File: config.mk
export PLATFORM = ihp-sg13g2
export DESIGN_NAME = row_normalizer
export DESIGN_NICKNAME = d
export VERILOG_FILES = /design/src/rtl/row_normalizer_pkg.sv /design/src/rtl/row_normalizer_div_step.sv /design/src/rtl/row_normalizer.sv
export SDC_FILE = /design/constraint.sdc
export NUM_CORES = 1
export LEC_CHECK = 0
export BUFFER_PORTS_ARGS = -buffer_cell sg13g2_buf_2
export CAP_MARGIN = 0
export CORE_ASPECT_RATIO = 0.8
export CORE_UTILIZATION = 55
export DETAILED_ROUTE_END_ITERATION = 12
export GPL_TIMING_DRIVEN = 0
export PLACE_DENSITY = 0.75
export SLEW_MARGIN = 10
export SYNTH_ARGS = -nofsm -noshare
export SYNTH_HDL_FRONTEND = slang
export SYNTH_SLANG_ARGS = --single-unit
File: constraint.sdc
create_clock -name clk_i -period 3.03 [get_ports clk_i]
set_input_delay 0.303 -clock clk_i [delete_from_list [all_inputs] [get_ports clk_i]]
set_output_delay 0.303 -clock clk_i [all_outputs]
set_load 0.02 [all_outputs]
File: src/rtl/row_normalizer_pkg.sv
// ---------------------------------------------------------------------------
// row_normalizer_pkg
// Shared definitions for the attention output normalizer:
//   - q_width():    total width of a signed Qm.n fixed-point format
//   - acc_q98_t:    signed Q9.8 accumulator / denominator word (NUM_W bits)
//   - mem_q07_t:    signed Q0.7 memory-format element (OUT_W bits)
//   - norm_state_e: normalizer FSM states
// ---------------------------------------------------------------------------
package row_normalizer_pkg;

   // Sign bit + integer bits + fraction bits.
   function automatic int unsigned q_width(input int unsigned int_bits,
                                           input int unsigned frac_bits);
      return 1 + int_bits + frac_bits;
   endfunction

   localparam int unsigned NUM_W = q_width(9, 8);
   localparam int unsigned OUT_W = q_width(0, 7);
   localparam int unsigned FRAC  = OUT_W - 1;

   // Magnitudes need one extra bit: |-2^17| = 2^17 does not fit in NUM_W unsigned-safe bits.
   localparam int unsigned REM_W = NUM_W + 1;

   typedef logic signed [NUM_W-1:0] acc_q98_t;
   typedef logic signed [OUT_W-1:0] mem_q07_t;

   localparam mem_q07_t SatPos = {1'b0, {(OUT_W-1){1'b1}}};
   localparam mem_q07_t SatNeg = {1'b1, {(OUT_W-1){1'b0}}};

   typedef enum logic [1:0] {
      StIdle,
      StDiv,
      StOut
   } norm_state_e;

endpackage

File: src/rtl/row_normalizer_div_step.sv
// ---------------------------------------------------------------------------
// row_normalizer_div_step
// One combinational step of unsigned restoring division. The partial
// remainder is doubled and the divisor subtracted when it fits.
// Ports:
//   rem_i   current partial remainder (must be < den_i)
//   den_i   divisor (positive)
//   rem_o   next partial remainder (always < den_i)
//   qbit_o  quotient bit produced by this step
// ---------------------------------------------------------------------------
module row_normalizer_div_step
   import row_normalizer_pkg::*;
#(
   parameter int unsigned RemW = REM_W
) (
   input  logic [RemW-1:0] rem_i,
   input  logic [RemW-1:0] den_i,
   output logic [RemW-1:0] rem_o,
   output logic            qbit_o
);

   logic [RemW:0] shifted;
   logic [RemW:0] den_ext;
   logic [RemW:0] diff;

   always_comb begin
      shifted = {rem_i, 1'b0};
      den_ext = {1'b0, den_i};
      diff    = shifted - den_ext;
      qbit_o  = (shifted >= den_ext);
      // Both candidates are below den_i here, so the top bit is always zero.
      rem_o   = qbit_o ? diff[RemW-1:0] : shifted[RemW-1:0];
   end

endmodule

File: src/rtl/row_normalizer.sv
// ---------------------------------------------------------------------------
// row_normalizer
// Divides each Q9.8 numerator of a row by the row's Q9.8 softmax denominator
// and returns a Q0.7 memory-format element. One quotient bit per cycle.
// Ports:
//   clk_i        clock, rising edge
//   rst_i        synchronous active-high reset
//   in_valid_i   numerator (and denominator on element 0) valid
//   in_ready_o   high only in IDLE and not in reset
//   in_num_i     signed Q9.8 numerator
//   in_den_i     signed Q9.8 denominator, sampled only for element index 0
//   out_valid_o  result valid (held until out_ready_i)
//   out_ready_i  downstream accepts result
//   out_data_o   signed Q0.7 quotient, truncated toward zero, saturated
//   out_last_o   presented result is element D-1 of the row
//   out_err_o    row denominator was <= 0 (result forced to 0)
// ---------------------------------------------------------------------------
module row_normalizer
   import row_normalizer_pkg::*;
#(
   parameter int unsigned D = 64
) (
   input  logic             clk_i,
   input  logic             rst_i,
   input  logic             in_valid_i,
   output logic             in_ready_o,
   input  logic [NUM_W-1:0] in_num_i,
   input  logic [NUM_W-1:0] in_den_i,
   output logic             out_valid_o,
   input  logic             out_ready_i,
   output logic [OUT_W-1:0] out_data_o,
   output logic             out_last_o,
   output logic             out_err_o
);

   localparam int unsigned IdxW = (D > 1) ? $clog2(D) : 1;
   localparam int unsigned CntW = $clog2(FRAC);
   localparam logic [IdxW-1:0] IdxLast  = IdxW'(D - 1);
   localparam logic [CntW-1:0] CntStart = CntW'(FRAC - 1);

   norm_state_e      state_q, state_d;
   logic [IdxW-1:0]  idx_q, idx_d;
   acc_q98_t         den_q, den_d;
   logic [REM_W-1:0] rem_q, rem_d;
   logic [FRAC-1:0]  q_q, q_d;
   logic             sign_q, sign_d;
   logic [CntW-1:0]  bitcnt_q, bitcnt_d;
   mem_q07_t         data_q, data_d;
   logic             err_q, err_d;

   // Accept-time decode
   logic             accept;
   acc_q98_t         den_sel;
   logic             den_bad;
   logic [REM_W-1:0] num_ext;
   logic [REM_W-1:0] mag;
   logic [REM_W-1:0] den_mag_sel;

   // Iterated division step
   logic [REM_W-1:0] den_mag_q;
   logic [REM_W-1:0] step_rem;
   logic             step_qbit;
   logic [FRAC-1:0]  q_full;
   mem_q07_t         q_ext;
   mem_q07_t         q_signed;

   assign in_ready_o  = (state_q == StIdle) && !rst_i;
   assign accept      = in_valid_i && in_ready_o;
   assign out_valid_o = (state_q == StOut);
   assign out_data_o  = data_q;
   assign out_last_o  = out_valid_o && (idx_q == IdxLast);
   assign out_err_o   = err_q;

   always_comb begin
      // The row's first element brings its own denominator; later ones reuse it.
      den_sel     = (idx_q == '0) ? acc_q98_t'(in_den_i) : den_q;
      den_bad     = den_sel[NUM_W-1] || (den_sel == '0);
      den_mag_sel = {1'b0, den_sel};
      num_ext     = {in_num_i[NUM_W-1], in_num_i};
      mag         = in_num_i[NUM_W-1] ? (REM_W'(0) - num_ext) : num_ext;
   end

   assign den_mag_q = {1'b0, den_q};

   row_normalizer_div_step #(
      .RemW (REM_W)
   ) u_div_step (
      .rem_i  (rem_q),
      .den_i  (den_mag_q),
      .rem_o  (step_rem),
      .qbit_o (step_qbit)
   );

   always_comb begin
      // Quotient as it stands once the final (bit 0) step is merged in.
      q_full    = q_q;
      q_full[0] = step_qbit;
      q_ext     = {1'b0, q_full};
      q_signed  = sign_q ? (mem_q07_t'(0) - q_ext) : q_ext;
   end

   always_comb begin
      state_d  = state_q;
      idx_d    = idx_q;
      den_d    = den_q;
      rem_d    = rem_q;
      q_d      = q_q;
      sign_d   = sign_q;
      bitcnt_d = bitcnt_q;
      data_d   = data_q;
      err_d    = err_q;

      unique case (state_q)
         StIdle: begin
            if (accept) begin
               if (idx_q == '0) begin
                  den_d = acc_q98_t'(in_den_i);
               end
               sign_d = in_num_i[NUM_W-1];
               q_d    = '0;
               if (den_bad) begin
                  data_d  = '0;
                  err_d   = 1'b1;
                  state_d = StOut;
               end else if (mag >= den_mag_sel) begin
                  // |num/den| >= 1 cannot be represented in Q0.7.
                  data_d  = in_num_i[NUM_W-1] ? SatNeg : SatPos;
                  err_d   = 1'b0;
                  state_d = StOut;
               end else begin
                  rem_d    = mag;
                  bitcnt_d = CntStart;
                  err_d    = 1'b0;
                  state_d  = StDiv;
               end
            end
         end

         StDiv: begin
            rem_d         = step_rem;
            q_d[bitcnt_q] = step_qbit;
            if (bitcnt_q == '0) begin
               data_d  = q_signed;
               state_d = StOut;
            end else begin
               bitcnt_d = bitcnt_q - CntW'(1);
            end
         end

         StOut: begin
            if (out_ready_i) begin
               idx_d   = (idx_q == IdxLast) ? '0 : idx_q + IdxW'(1);
               state_d = StIdle;
            end
         end

         default: begin
            state_d = StIdle;
         end
      endcase
   end

   always_ff @(posedge clk_i) begin
      if (rst_i) begin
         state_q  <= StIdle;
         idx_q    <= '0;
         den_q    <= '0;
         rem_q    <= '0;
         q_q      <= '0;
         sign_q   <= 1'b0;
         bitcnt_q <= '0;
         data_q   <= '0;
         err_q    <= 1'b0;
      end else begin
         state_q  <= state_d;
         idx_q    <= idx_d;
         den_q    <= den_d;
         rem_q    <= rem_d;
         q_q      <= q_d;
         sign_q   <= sign_d;
         bitcnt_q <= bitcnt_d;
         data_q   <= data_d;
         err_q    <= err_d;
      end
   end

endmodule

; ---- Yosys cells after proc, flatten, opt, wreduce, memory -nomap -nowiden
; Cells that the tools add are included.
[classes]
add_sub_neg = 5
n_mul = 0
n_div = 0
magnitude_cmp = 4
eq_ne = 10
shifts = 0
mux = 32
bitwise_logic = 0
reduce_logical = 18
[op_table]
columns = op, n
row1 = 19-bit 2-to-1 mux, 5
row2 = 8-bit 2-to-1 mux, 6
row3 = 19-bit one-hot mux with 2 select lines, 1
row4 = 20-bit by 18-bit >= comparator with 1-bit output, 1
row5 = 19-bit by 18-bit >= comparator with 1-bit output, 1
row6 = 1-bit by 18-bit subtractor with 19-bit output (first input constant), 1
row7 = 19-bit by 18-bit subtractor with 19-bit output, 1
row8 = 18-bit logical NOT, 1
row9 = 18-bit 2-to-1 mux, 1
row10 = 8-bit one-hot mux with 2 select lines, 1
row11 = 7-bit one-hot mux with 2 select lines, 1
row12 = 3-bit 2-to-1 mux, 4
row13 = 2-bit 2-to-1 mux, 5
row14 = 2-bit != test (second input constant), 5
row15 = 4-bit AND reduction, 2
row16 = 1-bit by 7-bit subtractor with 8-bit output (first input constant), 1
row17 = 7-bit bitwise mux, 1
row18 = 7-bit 2-to-1 mux, 1
row19 = 6-bit by 1-bit adder with 6-bit output (second input constant), 1
row20 = 6-bit equality test (second input constant), 1
row21 = 6-bit logical NOT, 1
row22 = 6-bit 2-to-1 mux, 1
row23 = 2-bit one-hot mux with 3 select lines, 1
row24 = 3-bit one-hot mux with 2 select lines, 1
row25 = 18 further kinds, 24
[totals]
register_bits = 65
latch_bits = 0
ram_bits = 0
rom_bits = 0
input_bits = 40
out_inout_bits = 12
elab_cells = 78
memories = 0

; ---- Longest topological paths before layout
; Gate-level depths: netlist (run 1).
[logic_depth]
ltp_word = 7
mapped_depth = 16
ltp_nobuf = 11

; ---- Modules after synthesis
; From an unflattened synthesis (run 1), not the netlist that was laid out.
[unflattened]
cells_unflattened = 784
hier_area_um2 = 10455.6
[modules_own_cells]
columns = module, n_inst, cells_per_inst, area_each_um2, seq_area_each_um2
row1 = row_normalizer, 1, 596, 8450.7, 3135.3
row2 = row_normalizer_div_step, 1, 188, 2004.8, 0.0

; ---- Least setup slack after synthesis (run 1)
; No wires, ideal clock.
[synth_timing]
path_kind = input-to-reg
from = input in_num_i[1]
to = register rem_q[10]
setup_time_ps = 129
t_arrival_ps = 2049
required_time_ps = 2901
path_slack_ps = 852
stages = 13
n_path_buf = 2
cell_sequence = buf_8 nor4_2 nand3b_1 o21ai_1 xnor2_1 a22oi_1 and4_1 a221oi_1 nor4_2 nor2_2 buf_8 a221oi_1 a21oi_2
[synth_between]
elab_chain_len = 6
elab_cells_between_ends = 9
[synth_lines]
columns = element, line_no
row1 = from (decl), row_normalizer.sv:27  ; input logic [NUM_W-1:0] in_num_i,
row2 = 1-bit by 18-bit subtractor with 19-bit output, row_normalizer.sv:80  ; mag = in_num_i[NUM_W-1] ? (REM_W'(0) - num_ext) : num_ext;
row3 = 19-bit 2-to-1 mux *, row_normalizer.sv:80
row4 = branches (longest 4 deep; another with 19-bit by 18-bit >= comparator with 1-bit output), -
row5 = to (signal assigned), row_normalizer.sv:178  ; rem_q <= rem_d;
row6 = to (decl), row_normalizer.sv:44  ; logic [REM_W-1:0] rem_q, rem_d;
; Every way passes the cells marked *. The select of a mux whose other input is x is not followed.
; A chain may end at the register's enable or synchronous reset.

; ---- Worst setup path in the final report (run 1)
[layout_timing]
from = register idx_q[0]
to = register rem_q[10]
[layout_between]
elab_chain_len = 6
elab_cells_between_ends = 8
[layout_lines]
columns = element, line_no
row1 = from (decl), row_normalizer.sv:42  ; logic [IdxW-1:0] idx_q, idx_d;
row2 = from (signal assigned), row_normalizer.sv:176  ; idx_q <= idx_d;
row3 = 6-bit logical NOT *, row_normalizer.sv:76  ; den_sel = (idx_q == '0) ? acc_q98_t'(in_den_i) : den_q;
row4 = 18-bit 2-to-1 mux *, -
row5 = branches (longest 3 deep; another with 19-bit by 18-bit >= comparator with 1-bit output), -
row6 = 4-bit AND reduction (no line) *, -
; Every way passes the cells marked *.

==> results of run 1 <==
## metal layers
| metal | track usage (%) | vias up |
|---|---|---|
| Metal4 | 0.172 | 14 |
| Metal1 | - | 3277 |
| Metal3 | 21.2 | 374 |
| Metal5 | 0 | - |
| Metal2 | 28.0 | 3063 |
## cell families (layout without fill, tap and decap cells)
kind of cell | count (synthesis) | after routing | share of synthesized area (%)
compound gates | 223 | 223 | 21.0
xor+xnor | 39 | 39 | 5.24
buf+inv | 128 | 235 | 9.48
flops | 64 | 64 | 29.0
mux | 27 | 27 | 4.53
other cells | 1 | 64 | 0.0671
simple gates | 364 | 364 | 30.6
## registers in the layout, indices dropped and copies added, names as in the netlist, 2 cells and up
signal,flops
rem_q,19
den_q,18
out_data_o,8
idx_q,6
q_q,6
bitcnt_q,3
state_q,2
## cells in the final DEF (no fill, tap or decap), drive strengths merged
master and count:
a21oi 95, a21o 14, a221oi 28, and3 7, inv 37, tiehi 64
o21ai 75, nor2 78, nand2 58, dfrbpq 64, buf 198, xor2 12
nand4 11, nor3 31, and2 19, nand3 57, a22oi 11, or3 8
or4 6, or2 13, nand2b 21, nand3b 6, and4 5, nor2b 26
xnor2 27, mux2 27, nor4 18
## worst max-delay path, stage by stage, from the launching register on
cell and delay (ns):
dfrbpq_1 0.16, buf_2 0.10, or4_1 0.22, buf_4 0.11
nor2_2 0.15, buf_2 0.14, buf_2 0.14, mux2_1 0.17
o21ai_1 0.09, nor4_1 0.19, o21ai_1 0.20, nor4_2 0.27
nor2_2 0.17, buf_8 0.11, buf_1 0.19, a221oi_1 0.23
a21oi_2 0.11
## path summary, 6_finish.rpt
kind                              startpoint  cells after the start  slack, ns        end
worst max register to register      idx_q[0]                     16       0.14  rem_q[10]
worst max-delay path                idx_q[0]                     16       0.14  rem_q[10]
worst min-delay path            in_den_i[17]                      2       0.22  den_q[17]
worst min register to register     rem_q[18]                      2       0.30  rem_q[18]
## metrics by stage
step                      total power, mW  cells  worst slack, ns  TNS [ns]
final                                3.00   1016            0.138         0
after global routing                 3.11   1016          -0.0143   -0.0200
after CTS                            2.99   1008           0.0503         0
after detailed placement             1.88    989         -0.00962   -0.0102
after global placement               1.85    949            0.371         0
after floorplan                      1.70    909            0.852         0
## cell type report
cell class / instances / area, sq um / area share [%]
multi-input combinational: 653 / 6640 / 52.1
sequential: 64 / 3140 / 24.6
buffer: 91 / 824 / 6.46
clock buffer: 17 / 749 / 5.88
timing repair buffer: 90 / 729 / 5.72
tie: 64 / 464 / 3.64
inverter: 37 / 201 / 1.58
## where the power goes
part	internal (mW)	switching, mW
combinational	0.260	0.407
sequential	1.21	0.0176
clock	0.788	0.312
total	2.26	0.737
## what timing repair did
action / 4_1_cts / 5_1_grt
hold buffers: 0 / 0
pin swaps: 1 / 4
setup endpoints to repair: 2 / 5
setup buffers: 2 / 8
resized for setup: 0 / 1
==> results.toml, run 1 <==
[status]
status = "finished with violations"
failed_checks = "max-fanout violations"

[grt]
grt_usage_pct = 12.2
overflow = 0
grt_pass1_wl_microns = 43400
grt_max_degree = 17
antenna_found_initial = 0
grt_pass1_vias = 6481

[route]
drc = 0
wirelength_microns = 27800
metal3_length_microns = 13300
vias = 6728
maxUsedRoutingLayer = "Metal5"
dr.first_iter.drc_count = 643
drt_pass1_iterations = 5
post_drt_wl_per_cell_microns = 27.3
wl_metal4_microns = 2150
antenna_left = 0
wl_metal2_microns = 12200
vias_per_cell = 6.62

[critical_path]
crit_arrival_ns = 3.05
cp.required_ns = 3.19
worstPathMaxFanout = 8
startpoint_type = "flop"
worst-setup-path-type = "flop to flop"
cp-end-kind = "flop"

[clock_tree]
clk_pin_slew_worst_paths_ns = 0.03
numCtsBuffers = 17
cts_tree = "done"
h-tree-depth = 4
clock_latency_ns = 0.29
cts_root_buffer = "buf_8"
clockBufferDepth = 2
clock_sinks = 64

[logic_synthesis]
synthTopCellsByArea = "dfrbpq_1, a21oi_1, o21ai_1"
synth_cells = 846
yosysMostFrequentCell = "a21oi_1"
syn_avg_cell_area_sq_um = 12.8
synth_warnings = 1
synth_top_cells_by_count = "a21oi_1, nor2_1, o21ai_1"
synth_seq_cells = 64
yosysSeqAreaShare_pct = 29.0
yosysTopAreaCell = "dfrbpq_1"
netlist_area_sq_um = 10800
synth_ff_type = "dfrbpq_1"
synth_cell_type_count = 34
synth_top_cell_area_share_pct = 29.0

[final_layout]
design_area_sq_um = 12700
final_core_util_pct = 67.3
syn2layout_area_growth_pct = 17.9
drive_gt1_share_pct = 9.45
fin_nets = 1058
fillers = 988
diodes = 0

[timing]
finClkSkew_ns = 0.00329
slew_headroom_pct = 84.3
drv_fanout = 1
fin_crit_sh_pct = 95.4
hold-worst-slack_ns = 0.223
clock.fmax_ghz = 0.346
finalHoldViolCount = 0
finalSetupViolCount = 0
timing.final.crit_period_ns = 2.89
tightest_slew_ns = 0.393
slew_viol_final = 0

[place]
place.gp.congestion = 0.539
placed_cell_area_sq_um = 11900
dp_hpwl_microns = 22100
place.port_buffers = 40

[die]
dieHeight_microns = 160
die_area_sq_um = 30800
die_w_microns = 192
num_rows = 32
ios = 52
n_tap_cell = 0
initial_core_util_pct = 57.1
core_area_sq_um = 18900

[job]
max-cap-violations = 0

[pwr]
p_leak_nw = 456
powerDensity_nw_per_um2 = 235
irDropWorstVdd_mv = 3.14

[min_path]
hold_path_class = "input port to flop"
(Power assumes the default switching activity.)
==> inputs of run 2 (changes only) <==
--- a/config.mk
+++ b/config.mk
@@ -8,6 +8,7 @@
 export BUFFER_PORTS_ARGS = -buffer_cell sg13g2_buf_2
 export CAP_MARGIN = 0
 export CORE_ASPECT_RATIO = 0.8
+export CORE_MARGIN = 25
 export CORE_UTILIZATION = 55
 export DETAILED_ROUTE_END_ITERATION = 12
 export GPL_TIMING_DRIVEN = 0
==> run 2 against run 1 <==
The flow still finishes with violations (max-fanout violations). Die area increased by 18%. Final cell count shrank 0.49%. Routed wire length barely moved. Clock skew up 0.0022 ns.
==> results.toml, run 2 (synthesized netlist as in run 1, its figures left out) <==
[status]
status = "finished with violations"
failed_checks = "max-fanout violations"

[die]
core_area_sq_um = 18900
n_tap_cell = 0
ios = 52
die_area_sq_um = 36300
initial_core_util_pct = 57.3
num_rows = 32
die_w_microns = 207
dieHeight_microns = 175

[timing]
finalHoldViolCount = 0
slew_viol_final = 0
slew_headroom_pct = 85.2
clock.fmax_ghz = 0.354
finalSetupViolCount = 0
timing.final.crit_period_ns = 2.82
setup_tns_ns = 0
tightest_slew_ns = 0.371
rsz0062_at_grt = "false"
fin_crit_sh_pct = 93.2
finClkSkew_ns = 0.00549
drv_fanout = 1
worst_slack_ns = 0.206

[final_layout]
fillers = 1000
drive_gt1_share_pct = 9.50
largest_reg_flops = 19
top_register = "rem_q"
fin_nets = 1053
final_core_util_pct = 67.4
final_common_cell = "buf_1"
diodes = 0
final-instance-count-excl-fill = 1011
syn2layout_area_growth_pct = 17.6
final_cell_mix = "buf_1, a21oi_1, nor2_1"

[min_path]
hold_path_class = "input port to flop"
min-delay-start = "in_den_i[17]"

[clock_tree]
numCtsBuffers = 17
cts_root_buffer = "buf_8"
clockBufferDepth = 2
clock_sinks = 64
clk_pin_slew_worst_paths_ns = 0.03
clock_latency_ns = 0.29
h-tree-depth = 4
cts_tree = "done"

[route]
dr.first_iter.drc_count = 560
wl_metal2_microns = 12400
wl_metal4_microns = 1920
drc = 0
post_drt_wl_per_cell_microns = 27.5
vias_per_cell = 6.58
antenna_left = 0
vias = 6653
wirelength_microns = 27800
maxUsedRoutingLayer = "Metal5"
drt_pass1_iterations = 5
metal3_length_microns = 13400

[grt]
overflow = 0
antenna_found_initial = 0
grt_max_degree = 17
grt_usage_pct = 10.5
grt_pass1_vias = 6516
grt_pass1_wl_microns = 43900

[job]
max-cap-violations = 0

[critical_path]
cp.required_ns = 3.19
cpMaxStageDelayCell = "nor4_2"
crit_arrival_ns = 2.98
r2r-end = "rem_q[12]"
crit_path_start = "idx_q[0]"
reg2reg_depth = 16
path_cells = "buf_2 > or4_1 > buf_4 > nor2_2 > buf_2 > buf_2 > mux2_1 > o21ai_1 > nor4_1 > o21ai_1 > nor4_2 > nor2_2 > buf_8 > buf_1 > a221oi_1 > a21oi_2"
cp-end-kind = "flop"
reg2reg_from = "idx_q[0]"
worst-setup-path-type = "flop to flop"
worstPathMaxFanout = 8
critical_path.endpoint = "rem_q[12]"
reg2reg_slack_ns = 0.21
critPathBufInv = 6
slowest_delay_ns = 0.24
worst_path_most_repeated_cell = "buf_2"
path_delay_family = "simple AND/OR/NAND/NOR gates"
crit_cells = 16
startpoint_type = "flop"

[pwr]
powerDensity_nw_per_um2 = 236
p_leak_nw = 448
irDropWorstVdd_mv = 6.11
p_total_mw = 3.00

[place]
place.gp.congestion = 0.529
pre_cts_slack_ns = 0.0427
place.port_buffers = 40
dp_hpwl_microns = 22400
dp_cells = 989
[run 2: changes by cell type in the layout (fill, tap and decap cells not counted), sizes merged]
cell,before,now
buf,198,193
[run 2: metrics by stage]
step | hold slack [ns] | instance area, sq um
after global placement | 0.288 | 11600
after detailed placement | 0.291 | 11900
final | 0.223 | 12700
after global routing | 0.207 | 12700
after CTS | 0.210 | 12700
after floorplan | 0.274 | 11300
[run 2: cell type report]
class	instances	area (sq um)	share of cell area (%)
plain buffers	91	824	6.48
inverters	37	201	1.58
multi-input cells	653	6640	52.3
flip-flops and latches	64	3140	24.7
tie cells	64	464	3.65
clock buffers	17	749	5.90
repair buffers	85	693	5.45
[run 2: worst min-delay path by stage]
stage | to | slack [ns] | cells after the start
3_3_place_gp | rem_q[18] | 0.29 | 2
5_1_grt | den_q[17] | 0.21 | 2
4_1_cts | den_q[17] | 0.21 | 2
3_5_place_dp | rem_q[18] | 0.29 | 2
2_1_floorplan | rem_q[18] | 0.27 | 2
6_report | den_q[17] | 0.22 | 2
[run 2: power breakdown]
part | switching, mW | internal (mW) | total (mW)
Clock | 0.315 | 0.788 | 1.10
Sequential | 0.0169 | 1.21 | 1.23
Combinational | 0.406 | 0.259 | 0.665
[run 2: per-layer routing]
metal	up-vias	track usage (%)
Metal1	3276	-
Metal2	3041	23.4
Metal3	323	18.2
Metal4	13	0.823
Metal5	-	0
[run 2: repair_timing]
action | in CTS | in global routing
resized for setup | 0 | 1
setup endpoints to repair | 0 | 13
setup buffers | 0 | 5
hold buffers | 0 | 0
